$ cat config.mk
export PLATFORM = asap7
export DESIGN_NAME = bus_slave_resp_mux_n
export DESIGN_NICKNAME = d
export VERILOG_FILES = /design/src/rtl/bus_mux_pkg.sv /design/src/rtl/prio_enc_lsb.sv /design/src/rtl/bus_slave_resp_mux_n.sv
export SDC_FILE = /design/constraint.sdc
export NUM_CORES = 1
export LEC_CHECK = 0
export ABC_CLOCK_PERIOD_IN_PS = 320
export BUFFER_PORTS_ARGS = -buffer_cell BUFx3_ASAP7_75t_R
export CAP_MARGIN = 10
export CORE_UTILIZATION = 49
export CORNER = TC
export CTS_BUF_LIST = BUFx8_ASAP7_75t_R
export CTS_CLUSTER_SIZE = 24
export DETAILED_ROUTE_END_ITERATION = 10
export PLACE_DENSITY = 0.81
export SYNTH_ARGS = -nofsm -noshare
export SYNTH_HDL_FRONTEND = slang
export SYNTH_HIERARCHICAL = 1
export SYNTH_MINIMUM_KEEP_SIZE = 0
export SYNTH_SLANG_ARGS = --single-unit
$ cat constraint.sdc
# times in ps, capacitances in fF
create_clock -name clk -period 320 [get_ports clk]
set_input_delay 48 -clock clk [delete_from_list [all_inputs] [get_ports clk]]
set_output_delay 48 -clock clk [all_outputs]
set_load 3 [all_outputs]
$ cat src/rtl/bus_mux_pkg.sv
// Shared types and constants for the bus read-response multiplexer.
// Response words, enable levels and the FSM state encoding live here.
package bus_mux_pkg;

    localparam int BUS_DATA = 32;

    localparam logic                EN            = 1'b1;
    localparam logic                DIS_EN        = 1'b0;
    localparam logic [BUS_DATA-1:0] ZERO_WORD     = {BUS_DATA{1'b0}};
    localparam logic [BUS_DATA-1:0] RESP_ERR_DATA = ZERO_WORD;

    typedef enum logic [0:0] {
        IDLE = 1'b0,
        WAIT = 1'b1
    } mux_state_t;

    // Watchdog counter width; a disabled watchdog still needs a 1-bit vector.
    function automatic int cnt_width(input int timeout);
        return (timeout > 0) ? $clog2(timeout + 1) : 1;
    endfunction

endpackage

$ cat src/rtl/prio_enc_lsb.sv
// Lowest-set-bit priority encoder: bit 0 has the highest priority.
// Reusable by any arbiter that needs a fixed-priority grant index.
module prio_enc_lsb #(
    parameter  int W     = 5,
    localparam int IDX_W = (W > 1) ? $clog2(W) : 1
) (
    input  logic [W-1:0]     req_i,
    output logic [IDX_W-1:0] idx,
    output logic             valid
);

    // Scan from the top down so the lowest set bit is the last one written.
    always_comb begin
        idx = {IDX_W{1'b0}};
        for (int i = W - 1; i >= 0; i--) begin
            idx = req_i[i] ? IDX_W'(i) : idx;
        end
        valid = |req_i;
    end

endmodule

$ cat src/rtl/bus_slave_resp_mux_n.sv
// Registered read-response mux: locks onto the lowest enabled slave per request,
// returns its data with a one-cycle ready pulse, and error-terminates misses and timeouts.
module bus_slave_resp_mux_n
    import bus_mux_pkg::*;
#(
    parameter int N_SLAVE  = 5,
    parameter int DATA_W   = BUS_DATA,
    parameter int TIMEOUT  = 255,
    parameter int ERRCNT_W = 8
) (
    input  logic                           clk,
    input  logic                           rst,
    input  logic                           req_i,
    input  logic [N_SLAVE-1:0]             c_en_i,
    input  logic [N_SLAVE-1:0][DATA_W-1:0] rd_data_i,
    input  logic [N_SLAVE-1:0]             ready_i,
    output logic [DATA_W-1:0]              rd_data_o,
    output logic                           ready_o,
    output logic                           err_o,
    output logic                           busy_o,
    output logic [ERRCNT_W-1:0]            err_cnt_o
);

    localparam int               IDX_W    = (N_SLAVE > 1) ? $clog2(N_SLAVE) : 1;
    localparam int               CNT_W    = cnt_width(TIMEOUT);
    localparam bit               WDOG_EN  = (TIMEOUT > 0);
    localparam logic [CNT_W-1:0] CNT_LAST = CNT_W'((TIMEOUT > 0) ? TIMEOUT - 1 : 0);

    mux_state_t          state_q, state_d;
    logic [DATA_W-1:0]   rd_data_q, rd_data_d;
    logic                ready_q, ready_d;
    logic                err_q, err_d;
    logic                busy_q, busy_d;
    logic [ERRCNT_W-1:0] err_cnt_q, err_cnt_d;
    logic [IDX_W-1:0]    sel_q, sel_d;
    logic [CNT_W-1:0]    cnt_q, cnt_d;

    logic [IDX_W-1:0]    enc_idx_s;
    logic                enc_valid_s;
    logic                enc_rdy_s;
    logic                sel_rdy_s;
    logic                tmo_s;

    prio_enc_lsb #(.W(N_SLAVE)) u_enc (
        .req_i (c_en_i),
        .idx   (enc_idx_s),
        .valid (enc_valid_s)
    );

    assign enc_rdy_s = ready_i[enc_idx_s];
    assign sel_rdy_s = ready_i[sel_q];
    assign tmo_s     = WDOG_EN && (cnt_q == CNT_LAST);

    // State register.
    always_ff @(posedge clk or posedge rst) begin
        if (rst) begin
            state_q <= IDLE;
        end else begin
            state_q <= state_d;
        end
    end

    // Next-state: only a request that cannot be answered at once enters WAIT.
    always_comb begin
        state_d = state_q;
        case (state_q)
            IDLE: begin
                if (req_i && enc_valid_s && !enc_rdy_s) begin
                    state_d = WAIT;
                end else begin
                    state_d = IDLE;
                end
            end
            WAIT: begin
                if (sel_rdy_s || tmo_s) begin
                    state_d = IDLE;
                end else begin
                    state_d = WAIT;
                end
            end
            default: state_d = IDLE;
        endcase
    end

    // Response, selection and watchdog next values; inputs are ignored while locked.
    always_comb begin
        rd_data_d = rd_data_q;
        ready_d   = DIS_EN;
        err_d     = DIS_EN;
        sel_d     = sel_q;
        cnt_d     = cnt_q;
        case (state_q)
            IDLE: begin
                if (req_i && enc_valid_s) begin
                    if (enc_rdy_s) begin
                        rd_data_d = rd_data_i[enc_idx_s];
                        ready_d   = EN;
                    end else begin
                        sel_d = enc_idx_s;
                        cnt_d = {CNT_W{1'b0}};
                    end
                end else if (req_i) begin
                    rd_data_d = DATA_W'(RESP_ERR_DATA);
                    ready_d   = EN;
                    err_d     = EN;
                end else begin
                    cnt_d = cnt_q;
                end
            end
            WAIT: begin
                if (sel_rdy_s) begin
                    rd_data_d = rd_data_i[sel_q];
                    ready_d   = EN;
                end else if (tmo_s) begin
                    rd_data_d = DATA_W'(RESP_ERR_DATA);
                    ready_d   = EN;
                    err_d     = EN;
                end else begin
                    cnt_d = cnt_q + CNT_W'(1);
                end
            end
            default: begin
                ready_d = DIS_EN;
            end
        endcase
        busy_d = (state_d == WAIT);
        if (err_d && (err_cnt_q != {ERRCNT_W{1'b1}})) begin
            err_cnt_d = err_cnt_q + ERRCNT_W'(1);
        end else begin
            err_cnt_d = err_cnt_q;
        end
    end

    // Output and datapath registers.
    always_ff @(posedge clk or posedge rst) begin
        if (rst) begin
            rd_data_q <= DATA_W'(ZERO_WORD);
            ready_q   <= DIS_EN;
            err_q     <= DIS_EN;
            busy_q    <= DIS_EN;
            err_cnt_q <= {ERRCNT_W{1'b0}};
            sel_q     <= {IDX_W{1'b0}};
            cnt_q     <= {CNT_W{1'b0}};
        end else begin
            rd_data_q <= rd_data_d;
            ready_q   <= ready_d;
            err_q     <= err_d;
            busy_q    <= busy_d;
            err_cnt_q <= err_cnt_d;
            sel_q     <= sel_d;
            cnt_q     <= cnt_d;
        end
    end

    assign rd_data_o = rd_data_q;
    assign ready_o   = ready_q;
    assign err_o     = err_q;
    assign busy_o    = busy_q;
    assign err_cnt_o = err_cnt_q;

endmodule

==> results.md, run 1 <==
* Total CTS buffers at 5
* Type of origin of the critical path: flip-flop
* Final Max Tran Viols at 0
* Async SR Flop Fraction at 1.00
* Core area at 169 um2
* Die area at 229 um2
* Die width at 15.1 um
* Logic pwr share at 0.711
* Internal at 1030 uW
* Row Count at 48
* Crit path buf inv count at 1
* Crit-path leading delay family: compound AO/OA/AOI/OAI gates
* Hold Worst Slack at 6.08 ps
* Sw Share at 0.410
* Crit Path Max Fanout at 12
* Area occupied by multi-input gates at 55.8 um2
* Final Hold Vio Count at 0
* Yosys reg bits at 54
* Netlist cell types at 34
* Num ports at 216
* Overall routing resource usage at 0.135
* Max_slew headroom at 0.706
* Critical Path Start: sel_q[1]
* Worst-path clk slew at 23 ps
* Final wirelength at 2580 um
* Synth area leader: DFFASRHQNx1
* Seq pwr share at 0.209
* Nets at 1168
* Worst setup EP type: flip-flop
* Port buffer count at 215
* Most frequent cells after synthesis: 137 x AO21x1, 109 x AND2x2, 69 x AO22x1
* Worst skew pair latency at 52 ps
* Register Area at 20.5 um2
* Via density at 7.77
* Hold crit path type: input port to async pin
* Max Cap Violations at 0
* DRC at 0
* Vias in the first global route at 7925
* Clock network power share at 0.080
* Final WS setup at 7.31 ps
* CTS root buffer: BUFx8
* Predominant post-synthesis flop cell: DFFASRHQNx1
* Grt total ovfl at 0
* First-pass GRT wire length at 3970 um
* Final worst-path cycle share at 0.977
* WL per Instance at 2.36 um
* Gpl congestion at 0.587
* Final Setup Violations at 0
* R2R setup slack at 7 ps
* Sequential fraction of the synthesis area at 0.242
* Worst-margin pin slew at 94.2 ps
* Synthesized area at 84.6 um2
* Net Sw Power at 714 uW
* DP Worst Slack at -5.23 ps
* Leakage at 0.0917 uW
* Share of layout cells above drive strength 1 at 0.484
* Routed Antenna Nets at 0
* Clock skew at 3.70 ps
* FILL cells at 967
* Cell total after placement at 1082
* H-Tree Level Count at 2
* Peak Freq at 3200 MHz
* Area growth syn-to-layout at 31.2%
* Setup crit end: rd_data_o[31]
* Slowest Stage Delay on Critical Path at 85 ps
* CP max-delay cell: DFFASRHQNx1
* Non-Filler Instances at 1092
* Synthesized area per cell at 0.116 um2
* FF-to-FF End: rd_data_o[31]
* Largest cells by area after synthesis: DFFASRHQNx1 24%, AO21x1 14%, AND2x2 11%, AO22x1 11%, AO221x1 5.7%
* Synth Instances at 732
* TritonCTS clock tree: built
* Reg2Reg Depth at 7
* Vias at 8481
* Largest net degree at the start of global routing at 54
* Antenna cells at 0
* Crit path required time at 355 ps
* Drt first-iter violations at 266
* CTS sink cnt at 54
* Worst VDD drop at 0.00505 V
* Pwr dens at 15700 nW/um2
* WP data arrival at 347 ps
* Top cell type's share of synthesized area at 0.242
* Worst R2R Start: sel_q[1]
* Synth warn at 33
* CP Class: flip-flop to flip-flop
* Die H at 15.1 um
* DRT Pass-1 Iters at 5
* Longest Clk Path Bufs at 2
* Levels on crit path at 7
* Count leader, synth: AO21x1
* Fin crit period at 313 ps
* Status: completed
* RSZ-0062 raised after global routing: false
* Starting density of the core at 0.499
* Dpl hpwl at 1840 um
* Cells along the critical path: AND2x2, AO21x1, AOI221x1, AO221x2, BUFx3, AO221x1, OA21x2
## power groups by stage
stage	Clock [uW]	Combinational, uW	Sequential (uW)
2_1_floorplan	0	922	367
3_3_place_gp	0	1220	368
3_5_place_dp	0	1220	369
4_1_cts	141	1230	364
5_1_grt	147	1280	368
6_report	140	1240	364
## registers in the layout, indices dropped and copies added, names as in the netlist
signal     count
rd_data_o     32
cnt_q          8
err_cnt_o      8
sel_q          3
busy_o         1
err_o          1
ready_o        1
## per-layer routing
metal  up-vias  global-route usage  routed length (um)
M7           -                   0                   0
M6           0                   0                   0
M5           0              0.0442                 129
M4         130              0.0563                 439
M3         825               0.272                1200
M2        4386               0.284                 806
M1        3140                   -                   -
## placed cells by master (no fill, tap or decap), types with 7 or more instances in the layout
cell type and instances:
OA21x2 40, OR2x2 34, AND2x2 108, AO21x1 137
NOR2x1 8, AO22x1 69, AO221x1 33, INVx1 56
BUFx6f 21, BUFx3 249, AO32x1 32, OR3x1 7
AND3x1 36, OAI21x1 10, TIEHIx1 54, DFFASRHQNx1 54
## per-stage QoR
stage	power (uW)	util	area (um2)	setup TNS (ps)
after global routing	1800	0.655	111	0
after CTS	1740	0.655	111	0
after floorplan	1290	-	87.0	-162
final	1740	0.655	111	0
after global placement	1580	0.644	109	-22.9
after detailed placement	1590	0.644	109	-82.6
## tightest hold or removal path: stages
cell and delay [ps]:
BUFx2 15, BUFx3 16, INVx2 8
## cells by family after synthesis
family | after synthesis | share of synthesized area
xor gates and xnor gates | 5 | 0.00983
AOI/OAI and AO/OA | 327 | 0.424
and+or+nand+nor | 213 | 0.225
other | 1 | 0.000517
buffers and inverters | 132 | 0.0981
DFF | 54 | 0.242
## how the worst min path moves through the flow
stage                             from      endpoint  slack (ps)  cells after the start
after floorplan           err_cnt_o[7]  err_cnt_o[7]          59                      1
after global placement             rst  rd_data_o[3]          47                      2
after detailed placement           rst  rd_data_o[3]          47                      2
after CTS                          rst  rd_data_o[3]           5                      3
after global routing               rst  rd_data_o[3]           6                      3
final                              rst  rd_data_o[3]           6                      3
## repair_timing
action | in CTS | in global routing
endpoints found under the setup margin | 20 | 22
endpoints found under the hold margin | 1 | 0
gates resized for setup | 1 | 3
setup buffers | 1 | 0
hold buffers | 1 | 0
## cell type report
class,count,share of cell area
Clock buffer,5,0.00788
Clock inverter,3,0.00670
Inverter,64,0.0268
Multi-Input combinational cell,545,0.503
Sequential cell,54,0.184
Tap cell,96,0.0252
Tie cell,54,0.0213
Timing Repair Buffer,271,0.225
No activity file was read; power rests on OpenSTA's default activity.
==> inputs of run 2 (changes only) <==
--- a/config.mk
+++ b/config.mk
@@ -13,6 +13,8 @@
 export CTS_BUF_LIST = BUFx8_ASAP7_75t_R
 export CTS_CLUSTER_SIZE = 24
 export DETAILED_ROUTE_END_ITERATION = 10
+export HOLD_SLACK_MARGIN = 10.0
+export MAX_ROUTING_LAYER = M5
 export PLACE_DENSITY = 0.81
 export SYNTH_ARGS = -nofsm -noshare
 export SYNTH_HDL_FRONTEND = slang
==> run 2 against run 1 <==
Die area did not move. Via count decreased by 0.47%. Register-to-register slack barely moved. First-iteration DRC count is 39% lower. Flip-flop and latch count unchanged. Non-clock buffer count down 1. Final cell count is essentially flat. Global-route usage is 4.0 points higher. Combinational power is essentially flat. Sequential share of layout area is essentially flat. Worst setup slack gained 0.12 ps. Critical endpoint is now rd_data_o[0]. Largest cell class unchanged. Highest routed layer unchanged.
==> results.md, run 2 (same netlist as run 1, synthesis figures left out) <==
* Peak Freq at 3200 MHz (about the same)
* H-Tree Level Count at 2 (unchanged)
* CTS sink cnt at 54 (unchanged)
* Commonest non-fill, non-tap cell in the layout: BUFx3
* DP Worst Slack at -3.18 ps (+2.05 ps)
* Worst-margin pin slew at 99.1 ps (+4.90 ps)
* Worst setup EP type: flip-flop
* Clock network power share at 0.078 (-0.002)
* Row Count at 48 (unchanged)
* Dpl hpwl at 1850 um (+0.44%)
* CTS root buffer: BUFx8
* Num ports at 216 (unchanged)
* Crit path buf inv count at 2 (+1)
* Share of layout cells above drive strength 1 at 0.483 (-0.000519)
* Largest net degree at the start of global routing at 54 (unchanged)
* Cells along the critical path: INVx4, OR5x1, OR4x2, AO221x2, BUFx3, AO221x1, OA21x2
* Pwr dens at 15700 nW/um2 (about the same)
* Worst-path clk slew at 22 ps (about the same)
* Total CTS buffers at 5 (unchanged)
* Starting density of the core at 0.499 (unchanged)
* Vias in the first global route at 7801 (-1.6%)
* Final WS setup at 7.43 ps (+0.122 ps)
* RSZ-0062 raised after global routing: false
* Crit path required time at 368 ps (+13 ps)
* Max Cap Violations at 0 (unchanged)
* Die H at 15.1 um (unchanged)
* Clock skew at 3.85 ps (+0.150 ps)
* Overall routing resource usage at 0.175 (+0.0400)
* First-pass GRT wire length at 3950 um (-0.45%)
* Crit Path Max Fanout at 12 (unchanged)
* Type of origin of the critical path: flip-flop
* Sw Share at 0.409 (-0.000907)
* Grt total ovfl at 0 (unchanged)
* Fin crit period at 313 ps (-0.122 ps)
* Nets at 1167 (-0.086%)
* WP data arrival at 360 ps (+13 ps)
* Status: completed
* Vias at 8441 (-0.47%)
* Max_slew headroom at 0.690 (-0.0153)
* CP max-delay cell: DFFASRHQNx1
* DRT Pass-1 Iters at 5 (unchanged)
* Non-Filler Instances at 1091 (-0.092%)
* Final wirelength at 2570 um (-0.35%)
* Cell total after placement at 1080 (-0.18%)
* Final worst-path cycle share at 0.977 (about the same)
* Leakage at 0.0921 uW (+0.44%)
* Seq pwr share at 0.208 (about the same)
* Crit-path leading delay family: compound AO/OA/AOI/OAI gates
* Die area at 229 um2 (unchanged)
* Area growth syn-to-layout at 31.1% (about the same)
* Logic pwr share at 0.713 (+0.002)
* TritonCTS clock tree: built
* Antenna cells at 0 (unchanged)
* Via density at 7.74 (-0.38%)
* Final Hold Vio Count at 0 (unchanged)
* Die width at 15.1 um (unchanged)
* Longest Clk Path Bufs at 2 (unchanged)
* Internal at 1030 uW (about the same)
* Drt first-iter violations at 161 (-39%)
* Hold crit path type: input port to async pin
* Worst VDD drop at 0.00516 V (+2.2%)
* DRC at 0 (unchanged)
* Worst skew pair latency at 52 ps (about the same)
* Routed Antenna Nets at 0 (unchanged)
* WL per Instance at 2.35 um (-0.26%)
* Final Max Tran Viols at 0 (unchanged)
* Core area at 169 um2 (unchanged)
* Net Sw Power at 711 uW (-0.35%)
* CP Class: flip-flop to flip-flop
* FILL cells at 1002 (+3.6%)
* Slowest Stage Delay on Critical Path at 71 ps (-14 ps)
* Final Setup Violations at 0 (unchanged)
* Max reg flops at 32 (unchanged)
* Most frequent cells in the layout: 246 x BUFx3, 137 x AO21x1, 108 x AND2x2, 69 x AO22x1, 56 x INVx1
* Port buffer count at 215 (unchanged)
* Gpl congestion at 0.627 (+6.9%)
-- run 2: changes by cell type in the layout (fill, tap and decap cells not counted) --
cell and delta:
BUFx2 +1, BUFx3 -3, BUFx4f +2, CKINVDCx5p33 -1, INVx4 +2, BUFx24 +1
BUFx6f -2, INVx5 -1
-- run 2: cell type report --
class / count / area, um2 / area share
well taps: 96 / 2.80 / 0.0252
flip-flops and latches: 54 / 20.5 / 0.185
inverters: 64 / 2.97 / 0.0268
tie cells: 54 / 2.36 / 0.0213
clock buffers: 5 / 0.875 / 0.00789
clock inverters: 3 / 0.496 / 0.00447
multi-input cells: 545 / 55.8 / 0.503
repair buffers: 270 / 25.1 / 0.226
-- run 2: worst reg2reg max path, stage by stage, from the launching register on --
cell and delay, ps:
DFFASRHQNx1 71, INVx4 11, OR5x1 39, OR4x2 52, AO221x2 46, BUFx3 33, AO221x1 37, OA21x2 19
-- run 2: power groups by stage --
| stage | clock, uW | sequential [uW] | combinational [uW] |
|---|---|---|---|
| after detailed placement | 0 | 370 | 1230 |
| final | 136 | 362 | 1240 |
| after global routing | 143 | 367 | 1290 |
| after global placement | 0 | 368 | 1220 |
| after floorplan | 0 | 367 | 922 |
| after CTS | 137 | 365 | 1230 |
-- run 2: timing repair --
| action | CTS | global route |
|---|---|---|
| resized for setup | 1 | 2 |
| cloned | 0 | 0 |
| pin swaps | 0 | 0 |
| setup buffers | 0 | 1 |
| hold endpoints to repair | 1 | 0 |
| hold buffers | 2 | 0 |
| endpoints found under the setup margin | 20 | 33 |
-- run 2: worst paths after layout --
path / start / endpoint / slack [ps] / cells past startpoint
min in group clk: req_i / err_o / 55 / 5
max reg2reg: cnt_q[0] / rd_data_o[0] / 7 / 7
min reg2reg: err_cnt_o[7] / err_cnt_o[7] / 61 / 1
max in group asynchronous: rst / rd_data_o[23] / 227 / 5
max: cnt_q[0] / rd_data_o[0] / 7 / 7
min: rst / rd_data_o[3] / 24 / 4
-- run 2: per-layer routing --
layer,up-vias,wire [um],GRT usage
M1,3140,-,-
M2,4333,782,0.279
M3,837,1260,0.281
M4,131,414,0.0551
M5,0,115,0.0368
M6,0,0,-
M7,-,0,-
-- run 2: stage by stage --
step | utilization | hold WS (ps) | setup TNS [ps] | total power, uW | instance area [um2]
2_1_floorplan | - | 58.9 | -162 | 1290 | 87.0
3_3_place_gp | 0.645 | 47.2 | -16.4 | 1590 | 109
3_5_place_dp | 0.645 | 47.3 | -20.1 | 1600 | 109
4_1_cts | 0.654 | 22.8 | 0 | 1730 | 111
5_1_grt | 0.655 | 24.2 | 0 | 1800 | 111
6_report | 0.655 | 24.1 | 0 | 1740 | 111
==> inputs of run 3 (changes only) <==
--- a/config.mk
+++ b/config.mk
@@ -8,6 +8,7 @@
 export ABC_CLOCK_PERIOD_IN_PS = 320
 export BUFFER_PORTS_ARGS = -buffer_cell BUFx3_ASAP7_75t_R
 export CAP_MARGIN = 10
+export CORE_ASPECT_RATIO = 0.5
 export CORE_UTILIZATION = 49
 export CORNER = TC
 export CTS_BUF_LIST = BUFx8_ASAP7_75t_R
==> run 3 against run 2 <==
Combinational power about the same. First-iteration DRC count increased by 86%. Sequential power about the same. Power decreased by 0.22%. Global-route usage decreased by 0.48 points. Critical path type unchanged. Critical endpoint is now rd_data_o[22]. Largest cell class unchanged.
==> results.md, run 3 (same netlist as run 1, synthesis figures left out) <==
* Nets at 1163 (-0.34%)
* Worst-margin pin slew at 121 ps (+21.6 ps)
* Vias in the first global route at 8123 (+4.1%)
* Cell total after placement at 1048 (-3.0%)
* Type of origin of the critical path: flip-flop
* Area growth syn-to-layout at 29.0%
* DRC at 0 (unchanged)
* H-Tree Level Count at 2 (unchanged)
* Row Count at 34 (-29%)
* DRT Pass-1 Iters at 5 (unchanged)
* Pwr dens at 15900 nW/um2 (+1.4%)
* Largest net degree at the start of global routing at 40 (-26%)
* Worst skew pair latency at 52 ps (about the same)
* R2R setup slack at 4 ps (-4 ps)
* WL per Instance at 2.39 um (+1.6%)
* Worst-path clk slew at 21 ps (about the same)
* Hold crit path type: input port to async pin
* Final wirelength at 2530 um (-1.4%)
* Crit path required time at 366 ps (-2 ps)
* Dpl hpwl at 1870 um (+1.1%)
* Final worst-path cycle share at 0.989 (+0.0120)
* Via density at 7.96 (+2.9%)
* Commonest non-fill, non-tap cell in the layout: BUFx3
* Peak Freq at 3160 MHz (-1.2%)
* Core area at 170 um2 (+0.40%)
* Share of layout cells above drive strength 1 at 0.480 (-0.00309)
* Most frequent cells in the layout: 249 x BUFx3, 137 x AO21x1, 107 x AND2x2, 69 x AO22x1, 57 x INVx1
* Fin crit period at 316 ps (+3.83 ps)
* RSZ-0062 raised after global routing: true
* Routed length on M2 at 771 um (-1.4%)
* Die width at 20.6 um (+36%)
* Reg2Reg Depth at 7 (unchanged)
* FF-to-FF End: rd_data_o[22]
* Final Hold Vio Count at 0 (unchanged)
* Num ports at 216 (unchanged)
* CTS sink cnt at 54 (unchanged)
* Clock skew at 3.61 ps (-0.238 ps)
* Final Setup Violations at 0 (unchanged)
* TritonCTS clock tree: built
* CTS root buffer: BUFx8
* Leakage at 0.0907 uW (-1.5%)
* Status: completed
* Overall routing resource usage at 0.170 (-0.00477)
* Worst VDD drop at 0.00556 V (+7.7%)
* Total CTS buffers at 5 (unchanged)
* Port buffer count at 215 (unchanged)
* Final Max Tran Viols at 0 (unchanged)
* M4 wire length at 398 um (-3.9%)
* Critical Path Start: cnt_q[0]
* Crit Path Max Fanout at 17 (+5)
* Wire length on M3 at 1200 um (-4.7%)
* Non-Filler Instances at 1059 (-2.9%)
* Vias at 8428 (-0.15%)
* Starting density of the core at 0.497 (-0.00197)
* Worst R2R Start: cnt_q[0]
* WP data arrival at 362 ps (+2 ps)
* CP Class: flip-flop to flip-flop
* Longest Clk Path Bufs at 2 (unchanged)
* Max Cap Violations at 0 (unchanged)
* Drt first-iter violations at 300 (+86%)
* Die H at 11.3 um (-25%)
* Routed Antenna Nets at 0 (unchanged)
* Worst setup EP type: flip-flop
* First-pass GRT wire length at 3940 um (-0.18%)
* Pwr Total at 1740 uW (-0.22%)
* Gpl congestion at 0.637 (+1.6%)
* Antenna cells at 0 (unchanged)
* Die area at 232 um2 (+1.4%)
* Max reg flops at 32 (unchanged)
* Grt total ovfl at 0 (unchanged)
* Max_slew headroom at 0.623 (-0.0675)
run 3: critical path: stages, from the launching register on:
cell,delay (ps)
DFFASRHQNx1,72
INVx4,10
OR5x1,39
OR4x2,55
AO221x2,50
BUFx6f,29
AO221x1,34
OA21x2,18
run 3: how the worst max path moves through the flow:
stage	slack, ps	cells past startpoint	to
floorplan	-5	10	rd_data_o[5]
global placement	-12	10	rd_data_o[2]
detailed placement	-13	10	rd_data_o[21]
CTS	5	7	rd_data_o[27]
global route	-3	7	rd_data_o[19]
finish	4	7	rd_data_o[22]
run 3: report_power, final:
| group | switching [uW] | total [uW] | leakage (uW) | internal [uW] |
|---|---|---|---|---|
| registers | 42.4 | 363 | 0.00922 | 321 |
| clock network | 77.6 | 137 | 0.00158 | 59.6 |
| logic | 590 | 1240 | 0.0799 | 646 |
run 3: area by class of cell:
| cell class | count | area, um2 |
|---|---|---|
| Fill cell | 963 | 60.9 |
| Multi-Input combinational cell | 545 | 55.9 |
| Timing Repair Buffer | 266 | 24.3 |
| Sequential cell | 54 | 20.5 |
| Inverter | 64 | 2.97 |
| Tie cell | 54 | 2.36 |
| Tap cell | 68 | 1.98 |
| Clock buffer | 5 | 0.875 |
| Clock inverter | 3 | 0.306 |
run 3: metal layers:
| metal | track usage | vias up | share of wire |
|---|---|---|---|
| M3 | 0.273 | 924 | 0.47 |
| M7 | - | - | 0 |
| M4 | 0.0314 | 181 | 0.16 |
| M5 | 0.0459 | 0 | 0.066 |
| M2 | 0.283 | 4194 | 0.30 |
| M6 | - | 0 | 0 |
| M1 | - | 3129 | - |
run 3: what timing repair did:
item / CTS / global route
endpoints found under the setup margin: 0 / 29
setup buffers: 0 / 3
hold buffers: 0 / 0
gates resized for setup: 0 / 2
run 3: stage by stage:
stage                     cell area, um2   util  setup slack (ps)  TNS [ps]  hold WS (ps)
after global routing                 109  0.642             -3.31     -28.1          17.5
after CTS                            109  0.640              4.60         0          17.6
after detailed placement             108  0.633             -12.8      -367          61.9
final                                109  0.642              3.60         0          15.5
after floorplan                     87.0      -             -5.39      -162          58.9
after global placement               108  0.633             -12.5      -311          60.7
